**config.mk**
```make
export PLATFORM = asap7
export DESIGN_NAME = multi_cycle_ctrl
export DESIGN_NICKNAME = d
export VERILOG_FILES = /design/src/rtl/multi_cycle_ctrl.sv
export SDC_FILE = /design/constraint.sdc
export NUM_CORES = 1
export LEC_CHECK = 0
export BUFFER_PORTS_ARGS = -buffer_cell BUFx2_ASAP7_75t_R
export CORE_MARGIN = 1.5
export CORE_UTILIZATION = 55
export CORNER = BC
export DETAILED_ROUTE_END_ITERATION = 10
export GPL_TIMING_DRIVEN = 0
export PLACE_DENSITY = 0.81
export SKIP_CTS_REPAIR_TIMING = 1
export SLEW_MARGIN = 20
export SYNTH_ARGS = -nofsm -noshare
export SYNTH_HDL_FRONTEND = slang
export SYNTH_SLANG_ARGS = --single-unit
```
**constraint.sdc**
```tcl
# times in ps, capacitances in fF
create_clock -name clk -period 200 [get_ports clk]
set_input_delay 30 -clock clk [delete_from_list [all_inputs] [get_ports clk]]
set_output_delay 30 -clock clk [all_outputs]
set_load 0.5 [all_outputs]
```
**src/rtl/multi_cycle_ctrl.sv**
```systemverilog
// Multi-cycle MIPS-style control unit: Moore FSM whose datapath controls are
// registered alongside the state, plus a combinational PC load enable.
module multi_cycle_ctrl #(
    parameter int STATE_W = 4
) (
    input  logic               clk,
    input  logic               rst_n,
    input  logic [5:0]         Opcode,
    input  logic [5:0]         Funct,
    input  logic               Zero,
    output logic               PCEn,
    output logic               IorD,
    output logic               MemRead,
    output logic               MemWrite,
    output logic               IRWrite,
    output logic               MemtoReg,
    output logic               RegDst,
    output logic               RegWrite,
    output logic               ALUSrcA,
    output logic               ExtZero,
    output logic [1:0]         ALUSrcB,
    output logic [1:0]         PCSource,
    output logic [3:0]         ALUCtr,
    output logic               Illegal,
    output logic [STATE_W-1:0] State
);

    typedef enum logic [STATE_W-1:0] {
        S_IDLE   = STATE_W'(4'd15),
        S_FETCH  = STATE_W'(4'd0),
        S_DECODE = STATE_W'(4'd1),
        S_MEMADR = STATE_W'(4'd2),
        S_MEMRD  = STATE_W'(4'd3),
        S_MEMWB  = STATE_W'(4'd4),
        S_MEMWR  = STATE_W'(4'd5),
        S_EXEC   = STATE_W'(4'd6),
        S_ALUWB  = STATE_W'(4'd7),
        S_BRANCH = STATE_W'(4'd8),
        S_JUMP   = STATE_W'(4'd9),
        S_IEXEC  = STATE_W'(4'd10),
        S_IWB    = STATE_W'(4'd11)
    } state_e;

    typedef struct packed {
        logic       pc_write;
        logic       pc_write_cond;
        logic       iord;
        logic       mem_read;
        logic       mem_write;
        logic       ir_write;
        logic       mem_to_reg;
        logic       reg_dst;
        logic       reg_write;
        logic       alu_src_a;
        logic       ext_zero;
        logic [1:0] alu_src_b;
        logic [1:0] pc_source;
        logic [3:0] alu_ctr;
    } ctrl_t;

    localparam logic [5:0] OP_RTYPE = 6'b000000;
    localparam logic [5:0] OP_LW    = 6'b100011;
    localparam logic [5:0] OP_SW    = 6'b101011;
    localparam logic [5:0] OP_BEQ   = 6'b000100;
    localparam logic [5:0] OP_J     = 6'b000010;
    localparam logic [5:0] OP_ADDI  = 6'b001000;
    localparam logic [5:0] OP_ORI   = 6'b001101;

    localparam logic [3:0] ALU_ADD = 4'b0010;
    localparam logic [3:0] ALU_OR  = 4'b0001;
    localparam logic [3:0] ALU_SUB = 4'b0110;

    localparam ctrl_t CTRL_DEFAULT = '{
        pc_write:      1'b0,
        pc_write_cond: 1'b0,
        iord:          1'b0,
        mem_read:      1'b0,
        mem_write:     1'b0,
        ir_write:      1'b0,
        mem_to_reg:    1'b0,
        reg_dst:       1'b0,
        reg_write:     1'b0,
        alu_src_a:     1'b0,
        ext_zero:      1'b0,
        alu_src_b:     2'b00,
        pc_source:     2'b00,
        alu_ctr:       ALU_ADD
    };

    // Returns {legal, alu_ctr} for an R-type function field.
    function automatic logic [4:0] funct_dec(input logic [5:0] fn);
        case (fn)
            6'b100000, 6'b100001: return {1'b1, 4'b0010};
            6'b100010, 6'b100011: return {1'b1, 4'b0110};
            6'b100100:            return {1'b1, 4'b0000};
            6'b100101:            return {1'b1, 4'b0001};
            6'b100110:            return {1'b1, 4'b1001};
            6'b100111:            return {1'b1, 4'b1100};
            6'b101010:            return {1'b1, 4'b0111};
            6'b101011:            return {1'b1, 4'b1010};
            6'b000100:            return {1'b1, 4'b0101};
            6'b000111:            return {1'b1, 4'b1000};
            6'b011010:            return {1'b1, 4'b0011};
            6'b011000:            return {1'b1, 4'b0100};
            default:              return {1'b0, ALU_ADD};
        endcase
    endfunction

    // Control word for a given state; opcode/funct are stable while IRWrite=0.
    function automatic ctrl_t ctrl_dec(input state_e st, input logic [5:0] op,
                                       input logic [5:0] fn);
        ctrl_t      c;
        logic [4:0] fd;
        c  = CTRL_DEFAULT;
        fd = funct_dec(fn);
        case (st)
            S_FETCH: begin
                c.mem_read  = 1'b1;
                c.ir_write  = 1'b1;
                c.pc_write  = 1'b1;
                c.alu_src_b = 2'b01;
                c.pc_source = 2'b00;
            end
            S_DECODE: c.alu_src_b = 2'b11;
            S_MEMADR: begin
                c.alu_src_a = 1'b1;
                c.alu_src_b = 2'b10;
            end
            S_MEMRD: begin
                c.mem_read = 1'b1;
                c.iord     = 1'b1;
            end
            S_MEMWB: begin
                c.reg_write  = 1'b1;
                c.mem_to_reg = 1'b1;
            end
            S_MEMWR: begin
                c.mem_write = 1'b1;
                c.iord      = 1'b1;
            end
            S_EXEC: begin
                c.alu_src_a = 1'b1;
                c.alu_src_b = 2'b00;
                c.alu_ctr   = fd[3:0];
            end
            S_ALUWB: begin
                c.reg_write = 1'b1;
                c.reg_dst   = 1'b1;
            end
            S_BRANCH: begin
                c.alu_src_a     = 1'b1;
                c.alu_src_b     = 2'b00;
                c.alu_ctr       = ALU_SUB;
                c.pc_write_cond = 1'b1;
                c.pc_source     = 2'b01;
            end
            S_JUMP: begin
                c.pc_write  = 1'b1;
                c.pc_source = 2'b10;
            end
            S_IEXEC: begin
                c.alu_src_a = 1'b1;
                c.alu_src_b = 2'b10;
                if (op == OP_ORI) begin
                    c.alu_ctr  = ALU_OR;
                    c.ext_zero = 1'b1;
                end else begin
                    c.alu_ctr  = ALU_ADD;
                    c.ext_zero = 1'b0;
                end
            end
            S_IWB: begin
                c.reg_write = 1'b1;
                c.reg_dst   = 1'b0;
            end
            default: c = CTRL_DEFAULT;
        endcase
        return c;
    endfunction

    state_e     state_q, state_d;
    ctrl_t      ctrl_q, ctrl_d;
    logic       illegal_q, illegal_d;
    logic [4:0] funct_info_s;

    assign funct_info_s = funct_dec(Funct);

    // Next-state selection and illegal-instruction detection.
    always_comb begin
        state_d   = state_q;
        illegal_d = 1'b0;
        case (state_q)
            S_IDLE:   state_d = S_FETCH;
            S_FETCH:  state_d = S_DECODE;
            S_DECODE: begin
                case (Opcode)
                    OP_LW, OP_SW:     state_d = S_MEMADR;
                    OP_BEQ:           state_d = S_BRANCH;
                    OP_J:             state_d = S_JUMP;
                    OP_ADDI, OP_ORI:  state_d = S_IEXEC;
                    OP_RTYPE: begin
                        if (funct_info_s[4]) begin
                            state_d = S_EXEC;
                        end else begin
                            state_d   = S_FETCH;
                            illegal_d = 1'b1;
                        end
                    end
                    default: begin
                        state_d   = S_FETCH;
                        illegal_d = 1'b1;
                    end
                endcase
            end
            S_MEMADR: begin
                if (Opcode == OP_LW) begin
                    state_d = S_MEMRD;
                end else begin
                    state_d = S_MEMWR;
                end
            end
            S_MEMRD:  state_d = S_MEMWB;
            S_EXEC:   state_d = S_ALUWB;
            S_IEXEC:  state_d = S_IWB;
            S_MEMWB, S_MEMWR, S_ALUWB, S_BRANCH, S_JUMP, S_IWB: state_d = S_FETCH;
            default:  state_d = S_FETCH;
        endcase
        ctrl_d = ctrl_dec(state_d, Opcode, Funct);
    end

    // State, control word and Illegal pulse; reset clears them asynchronously.
    always_ff @(posedge clk or negedge rst_n) begin
        if (!rst_n) begin
            state_q   <= S_IDLE;
            ctrl_q    <= CTRL_DEFAULT;
            illegal_q <= 1'b0;
        end else begin
            state_q   <= state_d;
            ctrl_q    <= ctrl_d;
            illegal_q <= illegal_d;
        end
    end

    assign PCEn     = ctrl_q.pc_write | (ctrl_q.pc_write_cond & Zero);
    assign IorD     = ctrl_q.iord;
    assign MemRead  = ctrl_q.mem_read;
    assign MemWrite = ctrl_q.mem_write;
    assign IRWrite  = ctrl_q.ir_write;
    assign MemtoReg = ctrl_q.mem_to_reg;
    assign RegDst   = ctrl_q.reg_dst;
    assign RegWrite = ctrl_q.reg_write;
    assign ALUSrcA  = ctrl_q.alu_src_a;
    assign ExtZero  = ctrl_q.ext_zero;
    assign ALUSrcB  = ctrl_q.alu_src_b;
    assign PCSource = ctrl_q.pc_source;
    assign ALUCtr   = ctrl_q.alu_ctr;
    assign Illegal  = illegal_q;
    assign State    = state_q;

endmodule

```
==> results of run 1 <==
[power by group through the flow]
stage / registers, mW / clock network [mW] / logic [mW]
2_1_floorplan: 0.184 / 0 / 0.189
3_3_place_gp: 0.185 / 0 / 0.244
3_5_place_dp: 0.185 / 0 / 0.246
4_1_cts: 0.181 / 0.107 / 0.247
5_1_grt: 0.182 / 0.111 / 0.275
6_report: 0.181 / 0.106 / 0.262
[kinds of logic after synthesis]
kind of cell               count (synthesis)  share of synthesized area, %
and+or+nand+nor                           64                          26.1
buffers and inverters                     59                          15.9
AOI/OAI and AO/OA                         34                          16.2
DFF                                       23                          37.5
xor gates and xnor gates                   5                          3.57
adders and majority gates                  1                         0.564
other                                      1                         0.188
[synth_stat cells, drive strengths merged]
master	number	share of area, %
AOI211	2	1.5
XOR2	3	2.2
NAND2	6	2.5
AO32	4	2.0
AND4	4	1.8
OR2	5	1.9
AOI22	1	0.63
XNOR2	2	1.4
AND3	13	4.9
OA21	6	2.6
OAI21	2	1.0
OA31	1	0.94
DFFASRHQN	23	37
OR4	7	3.1
AND2	8	3.0
INV	38	7.5
MAJ	1	0.56
TIEHI	1	0.19
OA211	2	1.0
AND5	4	2.0
BUF	21	8.3
OR5	4	2.0
NOR2	6	2.3
AO22	1	0.63
AO21	15	5.9
OR3	7	2.6
[area by class of cell]
type                       count  area (sq um)  area share [%]
clock buffer                   4         0.452            1.57
buffer                        21          2.01            6.97
timing repair buffer          33          2.46            8.54
inverter                      38          1.75            6.06
multi-input combinational    104          11.1            38.5
tie                           23          1.01            3.49
sequential                    23          8.72            30.2
tap                           46          1.34            4.65
[worst max-delay path: stages, from the launching register on]
cell	delay [ps]
DFFASRHQNx1	50
BUFx6f	19
INVx4	8
AND2x2	17
AND3x1	18
AO32x1	20
AND5x2	33
OA21x2	18
[flip-flops by register name, summed over array words and instances, names as in the netlist]
| name | flops |
|---|---|
| ALUSrcB | 2 |
| MemWrite | 1 |
| ctrl_q | 1 |
| MemRead | 1 |
| RegWrite | 1 |
| RegDst | 1 |
| IorD | 1 |
| IRWrite | 1 |
| ExtZero | 1 |
| ALUSrcA | 1 |
| MemtoReg | 1 |
| Illegal | 1 |
| ALUCtr | 4 |
| State | 4 |
| PCSource | 2 |
[per-stage QoR]
stage	cell area [sq um]	TNS (ps)	total power, mW
2_1_floorplan	24.2	0	0.373
3_3_place_gp	27.6	0	0.429
3_5_place_dp	27.6	0	0.432
4_1_cts	28.1	-8.16	0.534
5_1_grt	28.9	-1.68	0.568
6_report	28.9	0	0.549
[layer usage]
metal | up-vias | GRT usage [%] | part of all wire (%)
M1 | 707 | - | -
M2 | 938 | 11.6 | 35
M3 | 85 | 12.0 | 52
M4 | 17 | 1.55 | 9.8
M5 | 0 | 1.89 | 2.6
M6 | 0 | 0 | 0
M7 | - | 0 | 0
[path summary, 6_finish.rpt]
| check | start | end | slack [ps] | cells past startpoint |
|---|---|---|---|---|
| max | State[0] | ALUCtr[0] | 3 | 7 |
| min | rst_n | MemWrite | 9 | 2 |
| max reg2reg | State[0] | ALUCtr[0] | 3 | 7 |
| min reg2reg | State[3] | RegDst | 56 | 2 |
| max in group asynchronous | rst_n | State[3] | 144 | 2 |
| min in group clk | Funct[1] | ALUCtr[3] | 13 | 2 |
==> run_results.csv, run 1 <==
group,metric,value,unit
timing,finalHoldViolations,0,
finish,final_cell_count_no_fill,292,
clock_tree,cts.sinks,23,
drt,wirelength,417,microns
drt,avgRoutedWirePerCell,1.43,microns
clock_tree,clock_latency,35,ps
timing,fin_skew,3.47,ps
global_routing,grt_max_degree,24,
place,place_ws,1.57,ps
pwr,p_int,0.368,mW
pwr,pwr_density_cell,19000,nW/um^2
synth,ys_seq_elements,23,
pwr,ir_drop,0.00640,V
place,numPortBuffers,28,
drt,firstDrtPassIters,2,
finish,diodes,0,
worst_setup_path,end_kind,"register",
drt,drc,0,
clock_tree,numCtsBuffers,3,
timing,slew_viol_final,0,
min_path,hold_class,"in2async",
drt,dr_wl_m4,41,microns
floorplan,die_width,9.50,microns
drt,drt_iter0_drc,26,
pwr,p_comb_share,47.7,%
pwr,p_sw_share,33.1,%
finish,utilization,71.7,%
drt,final_antenna_net_count,0,
floorplan,num_io_pins,38,
place,dp_hpwl,332,microns
global_routing,track_usage,5.59,%
drt,vias,1747,
floorplan,num_rows,23,
clock_tree,clock_path_buffers,2,
pwr,power.share.clock,19.3,%
timing,slew_headroom,74.8,%
timing,setup_ws,3.04,ps
timing,rsz0062_at_grt,"true",
finish,final_common_cell,"BUFx2",
finish,area_growth,24.1,%
pwr,power_leakage,16.0,nW
synth,netlist_instances,187,
floorplan,core_area,40.2,sq um
synth,ys_seq_area_share,37.5,%
synth,synth.distinct_cells,36,
timing,fmax,5080,MHz
status,outcome,"finished, final reports clean",
worst_setup_path,crit_type,"reg2reg",
finish,fillers,227,
synth,avgSynthCellArea,0.124,sq um
drt,m2_length,146,microns
pwr,p_sw,0.182,mW
place,gp_congestion,0.490,
worst_setup_path,start_kind,"register",
timing,holdWs,8.75,ps
global_routing,first_global_vias,1568,
clock_tree,cts_tree,"done",
floorplan,start_util,57.8,%
place,place_inst,283,
global_routing,grt_overflow,0,
worst_setup_path,cp.arrival,220,ps
synth,yosysWarnings,1,
global_routing,grt_pass1_wl,660,microns
floorplan,die_area,90.3,sq um
timing,final.min_clock_period,197,ps
clock_tree,cts.clk_slew.worst_paths,30,ps
timing,setup_violations,0,
timing,worstMarginPinSlew,80.5,ps
run,maxCapViolations,0,
finish,drive_gt1_share,39.4,%
floorplan,die_h,9.50,microns
worst_setup_path,worstPathMaxFanout,6,
clock_tree,htree_levels,1,
drt,avgViaCountPerCell,5.98,
finish,final_cell_mix,"44 x BUFx2, 35 x INVx1, 23 x DFFASRHQNx1, 23 x TIEHIx1, 12 x AND3x1",
drt,wl_m3,217,microns
timing,min_period_over_period,98.5,%
pwr,seqPwrFrac,32.9,%
clock_tree,cts_root_buf,"BUFx2",
worst_setup_path,crit_required,223,ps
finish,fin_nets,262,
synth,syn_area,23.3,sq um
(Power assumes the default switching activity.)
==> run 2: changes to the inputs <==
- PLACE_DENSITY: 0.81 -> not set
- PLACE_DENSITY_LB_ADDON: not set -> 0.08
- SETUP_SLACK_MARGIN: not set -> 50.0
==> run 2 against run 1 <==
Net effect: the flow now finishes with violations (hold timing); flip-flop and latch count unchanged; clock skew is 0.11 ps higher; first-iteration DRC count shrank 46%; sequential power about the same; cell count rose by 6.8%; sequential share of layout area down 3.1 points; highest routed layer unchanged.
==> run_results.csv, run 2 (synthesis results as in run 1) <==
group,metric,value,unit
status,outcome,"complete, but fails checks",
status,violations,"hold timing",
finish,fillers,175,
drt,vias,1841,
floorplan,die_width,9.50,microns
drt,wl_m3,258,microns
drt,drc,0,
timing,slew_headroom,74.5,%
floorplan,num_io_pins,38,
place,numPortBuffers,28,
worst_setup_path,cp.arrival,217,ps
clock_tree,cts_root_buf,"BUFx2",
worst_setup_path,cp_top_family,"simple AND/OR/NAND/NOR gates",
global_routing,grt_pass1_wl,714,microns
floorplan,num_rows,23,
pwr,power,0.606,mW
finish,multi_input_area,11.9,sq um
drt,dr_wl_m4,43,microns
drt,m2_length,173,microns
clock_tree,numCtsBuffers,3,
worst_setup_path,end_kind,"register",
timing,slew_viol_final,0,
floorplan,die_area,90.3,sq um
timing,setup_tns,0,ps
timing,rsz0062_at_grt,"true",
timing,fmax,5130,MHz
finish,diodes,0,
drt,drt_iter0_drc,14,
worst_setup_path,crit_required,222,ps
worst_setup_path,crit_chain,"NAND2x2, OR3x1, OR4x1, AO21x2, NAND2x2, OA21x2",
clock_tree,cts_tree,"done",
drt,avgRoutedWirePerCell,1.55,microns
finish,final_cell_count_no_fill,312,
pwr,ir_drop,0.00604,V
place,dp_hpwl,348,microns
clock_tree,clock_latency,35,ps
global_routing,first_global_vias,1647,
timing,setup_violations,0,
global_routing,track_usage,5.94,%
drt,avgViaCountPerCell,5.90,
place,place_inst,283,
floorplan,start_util,57.8,%
clock_tree,htree_levels,1,
global_routing,grt_overflow,0,
finish,seq_area,8.72,sq um
place,gp_congestion,0.466,
global_routing,grt_max_degree,24,
worst_setup_path,path_buf_inv,0,
worst_setup_path,cpMostUsedCell,"NAND2x2",
pwr,pwr_density_cell,18800,nW/um^2
place,dpl-instance-area,28.6,sq um
finish,drive_gt1_share,47.0,%
finish,final_common_cell,"BUFx2",
clock_tree,cts.sinks,23,
finish,final_cell_mix,"39 x BUFx2, 31 x INVx1, 25 x BUFx3",
drt,wirelength,485,microns
worst_setup_path,slowest_delay,60,ps
worst_setup_path,worstPathMaxFanout,6,
timing,worstMarginPinSlew,81.5,ps
finish,fin_nets,282,
worst_setup_path,start_kind,"register",
timing,final.min_clock_period,195,ps
floorplan,die_h,9.50,microns
timing,finalHoldViolations,1,
drt,firstDrtPassIters,2,
floorplan,core_area,40.2,sq um
run,maxCapViolations,0,
clock_tree,clock_path_buffers,2,
clock_tree,cts.clk_slew.worst_paths,27,ps
pwr,power_leakage,19.9,nW
timing,holdWs,-0.385,ps
min_path,hold_class,"in2async",
drt,final_antenna_net_count,0,
finish,final_area,32.2,sq um
worst_setup_path,crit_type,"reg2reg",
finish,area_growth,38.3,%
timing,min_period_over_period,97.5,%
worst_setup_path,cp_slowest_cell,"DFFASRHQNx1",
timing,fin_skew,3.58,ps
-- run 2: cell count changes in the layout (fill, tap and decap cells not counted), moves of 2 or more --
cell,delta
AND2x2,-2
AND5x2,+3
AND5x1,-3
BUFx12f,+2
INVx1,-4
INVx6,+2
BUFx6f,+6
AND2x4,+2
BUFx2,-5
BUFx3,+19
INVx2,+2
-- run 2: path summary, 6_finish.rpt --
path | from | depth (start not counted) | endpoint | slack (ps)
setup / recovery | State[2] | 6 | ALUCtr[0] | 5
hold / removal | rst_n | 1 | MemWrite | -0.4
setup reg to reg | State[2] | 6 | ALUCtr[0] | 5
hold reg to reg | State[1] | 3 | ALUSrcB[0] | 70
max in group asynchronous | rst_n | 1 | State[3] | 156
min in group clk | Funct[1] | 2 | ALUCtr[3] | 16
-- run 2: power by group --
group	total (mW)	internal (mW)	switching (mW)
Clock	0.0764	0.0268	0.0496
Combinational	0.348	0.205	0.143
Sequential	0.181	0.169	0.0119
Total	0.606	0.402	0.205
-- run 2: stage by stage --
step                      setup WS [ps]  utilization [%]
after floorplan                    18.0                -
after global placement             8.33             71.0
after detailed placement           7.81             71.0
after CTS                          3.29             71.7
after global routing               1.90             79.9
final                              5.07             79.9
-- run 2: per-layer routing --
layer,GRT usage (%),part of all wire (%)
M6,0,0
M2,12.0,36
M3,13.0,53
M7,0,0
M4,1.78,8.9
M5,1.84,2.1
-- run 2: final cells by class --
type | instances | share of cell area (%)
repair buffers | 53 | 14.0
plain buffers | 21 | 7.71
inverters | 38 | 5.94
tie cells | 23 | 3.13
flip-flops and latches | 23 | 27.1
clock buffers | 4 | 0.907
well taps | 46 | 4.17
multi-input cells | 104 | 37.0
-- run 2: worst register-to-register path: cells and delay by family, from the launching register on --
family	cells	stage delay, ps
AO/OA/AOI/OAI	2	44
flip-flops	1	60
AND/OR/NAND/NOR	4	78
==> run 3: changes to the inputs <==
- RECOVER_POWER: not set -> 100
==> run 3 against run 2 <==
Net effect: the flow still finishes with violations (hold timing); maximum frequency is 0.15% higher; clock skew is 0.22 ps higher; register-to-register slack hardly changed; clock-buffer cell count stayed put; wire length is 0.41% higher; power is 2.4% lower; sequential share of layout area is 0.48 points higher; worst hold slack worse by 0.20 ps; largest power group unchanged; highest routed layer unchanged.
==> run_results.csv, run 3 (synthesis results as in run 1) <==
group,metric,value,unit
drt,drt_iter0_drc,14,
place,dpl-instance-area,28.6,sq um
clock_tree,clock_path_buffers,2,
drt,firstDrtPassIters,3,
clock_tree,htree_levels,1,
drt,dr_wl_m4,41,microns
global_routing,grt_max_degree,24,
worst_setup_path,r2r_cells,7,
timing,slew_headroom,74.7,%
timing,slew_viol_final,0,
global_routing,first_global_vias,1647,
global_routing,grt_overflow,0,
timing,final.min_clock_period,195,ps
timing,holdWs,-0.582,ps
worst_setup_path,cp_top_family,"simple AND/OR/NAND/NOR gates",
worst_setup_path,crit_type,"reg2reg",
timing,setup_tns,0,ps
min_path,hold_class,"in2async",
timing,fin_skew,3.81,ps
drt,drc,0,
drt,final_antenna_net_count,0,
drt,m2_length,174,microns
finish,seq_area,8.72,sq um
run,maxCapViolations,0,
pwr,power_leakage,19.1,nW
finish,final_common_cell,"BUFx2",
finish,final_cell_mix,"45 x BUFx2, 32 x INVx1, 23 x DFFASRHQNx1, 23 x TIEHIx1, 21 x BUFx3",
worst_setup_path,cp.arrival,217,ps
finish,drive_gt1_share,45.9,%
clock_tree,cts.clk_slew.worst_paths,28,ps
finish,diodes,0,
floorplan,die_width,9.50,microns
floorplan,die_area,90.3,sq um
worst_setup_path,end_kind,"register",
finish,final_area,31.6,sq um
worst_setup_path,path_buf_inv,2,
worst_setup_path,worstPathMaxFanout,6,
place,numPortBuffers,28,
status,violations,"hold timing",
floorplan,die_h,9.50,microns
floorplan,num_rows,23,
worst_setup_path,start_kind,"register",
drt,vias,1855,
place,dp_hpwl,348,microns
finish,area_growth,35.9,%
worst_setup_path,cp_slowest_cell,"DFFASRHQNx1",
global_routing,track_usage,5.94,%
pwr,ir_drop,0.00588,V
timing,rsz0062_at_grt,"true",
timing,finalHoldViolations,1,
clock_tree,cts.sinks,23,
pwr,pwr_density_cell,18700,nW/um^2
clock_tree,clock_latency,36,ps
worst_setup_path,crit_chain,"BUFx6f, INVx6, AND2x4, AND3x1, AO32x1, AND5x1, OA21x2",
place,gp_congestion,0.466,
drt,avgRoutedWirePerCell,1.56,microns
worst_setup_path,cp-startpoint,"State[0]",
global_routing,grt_pass1_wl,714,microns
worst_setup_path,crit_required,222,ps
worst_setup_path,slowest_delay,50,ps
timing,worstMarginPinSlew,81.0,ps
floorplan,start_util,57.8,%
timing,fmax,5140,MHz
status,outcome,"complete, but fails checks",
clock_tree,cts_tree,"done",
drt,avgViaCountPerCell,5.95,
worst_setup_path,reg2reg_slack,5,ps
floorplan,num_io_pins,38,
drt,wirelength,487,microns
floorplan,core_area,40.2,sq um
finish,multi_input_area,11.6,sq um
finish,fin_nets,282,
worst_setup_path,reg2reg_to,"ALUCtr[0]",
timing,min_period_over_period,97.3,%
drt,wl_m3,260,microns
clock_tree,numCtsBuffers,3,
clock_tree,cts_root_buf,"BUFx2",
timing,setup_violations,0,
finish,fillers,186,
worst_setup_path,reg2reg_from,"State[0]",
-- run 3: area by class of cell --
cell class,count,share of cell area [%]
sequential,23,27.6
timing repair buffer,53,13.7
clock buffer,4,0.923
buffer,21,7.61
tap,46,4.24
tie,23,3.18
multi-input combinational,104,36.8
inverter,38,6.00
-- run 3: worst max path at each step --
stage / slack [ps] / to / cells after the start
3_3_place_gp: 8 / MemRead / 7
4_1_cts: 3 / ALUCtr[0] / 7
3_5_place_dp: 8 / ALUCtr[0] / 7
2_1_floorplan: 18 / MemRead / 7
5_1_grt: 2 / ALUCtr[0] / 7
6_report: 5 / ALUCtr[0] / 7
-- run 3: power by group --
part | internal (mW) | total (mW) | switching [mW]
Combinational | 0.193 | 0.333 | 0.140
Clock | 0.0268 | 0.0768 | 0.0500
Sequential | 0.169 | 0.181 | 0.0116
-- run 3: per-stage QoR --
step / total power [mW] / std cells / util [%] / setup WS (ps)
floorplan: 0.383 / 209 / - / 18.0
global placement: 0.438 / 283 / 71.0 / 8.33
detailed placement: 0.442 / 283 / 71.0 / 7.81
CTS: 0.514 / 287 / 71.7 / 3.29
global route: 0.611 / 312 / 78.6 / 2.39
finish: 0.591 / 312 / 78.6 / 5.35
-- run 3: metal layers --
metal / GRT usage (%) / share of wire [%] / up-vias
M5: 1.84 / 2.1 / 0
M1: - / - / 748
M2: 12.0 / 36 / 987
M6: 0 / 0 / 0
M4: 1.78 / 8.4 / 15
M7: 0 / 0 / -
M3: 13.0 / 53 / 105
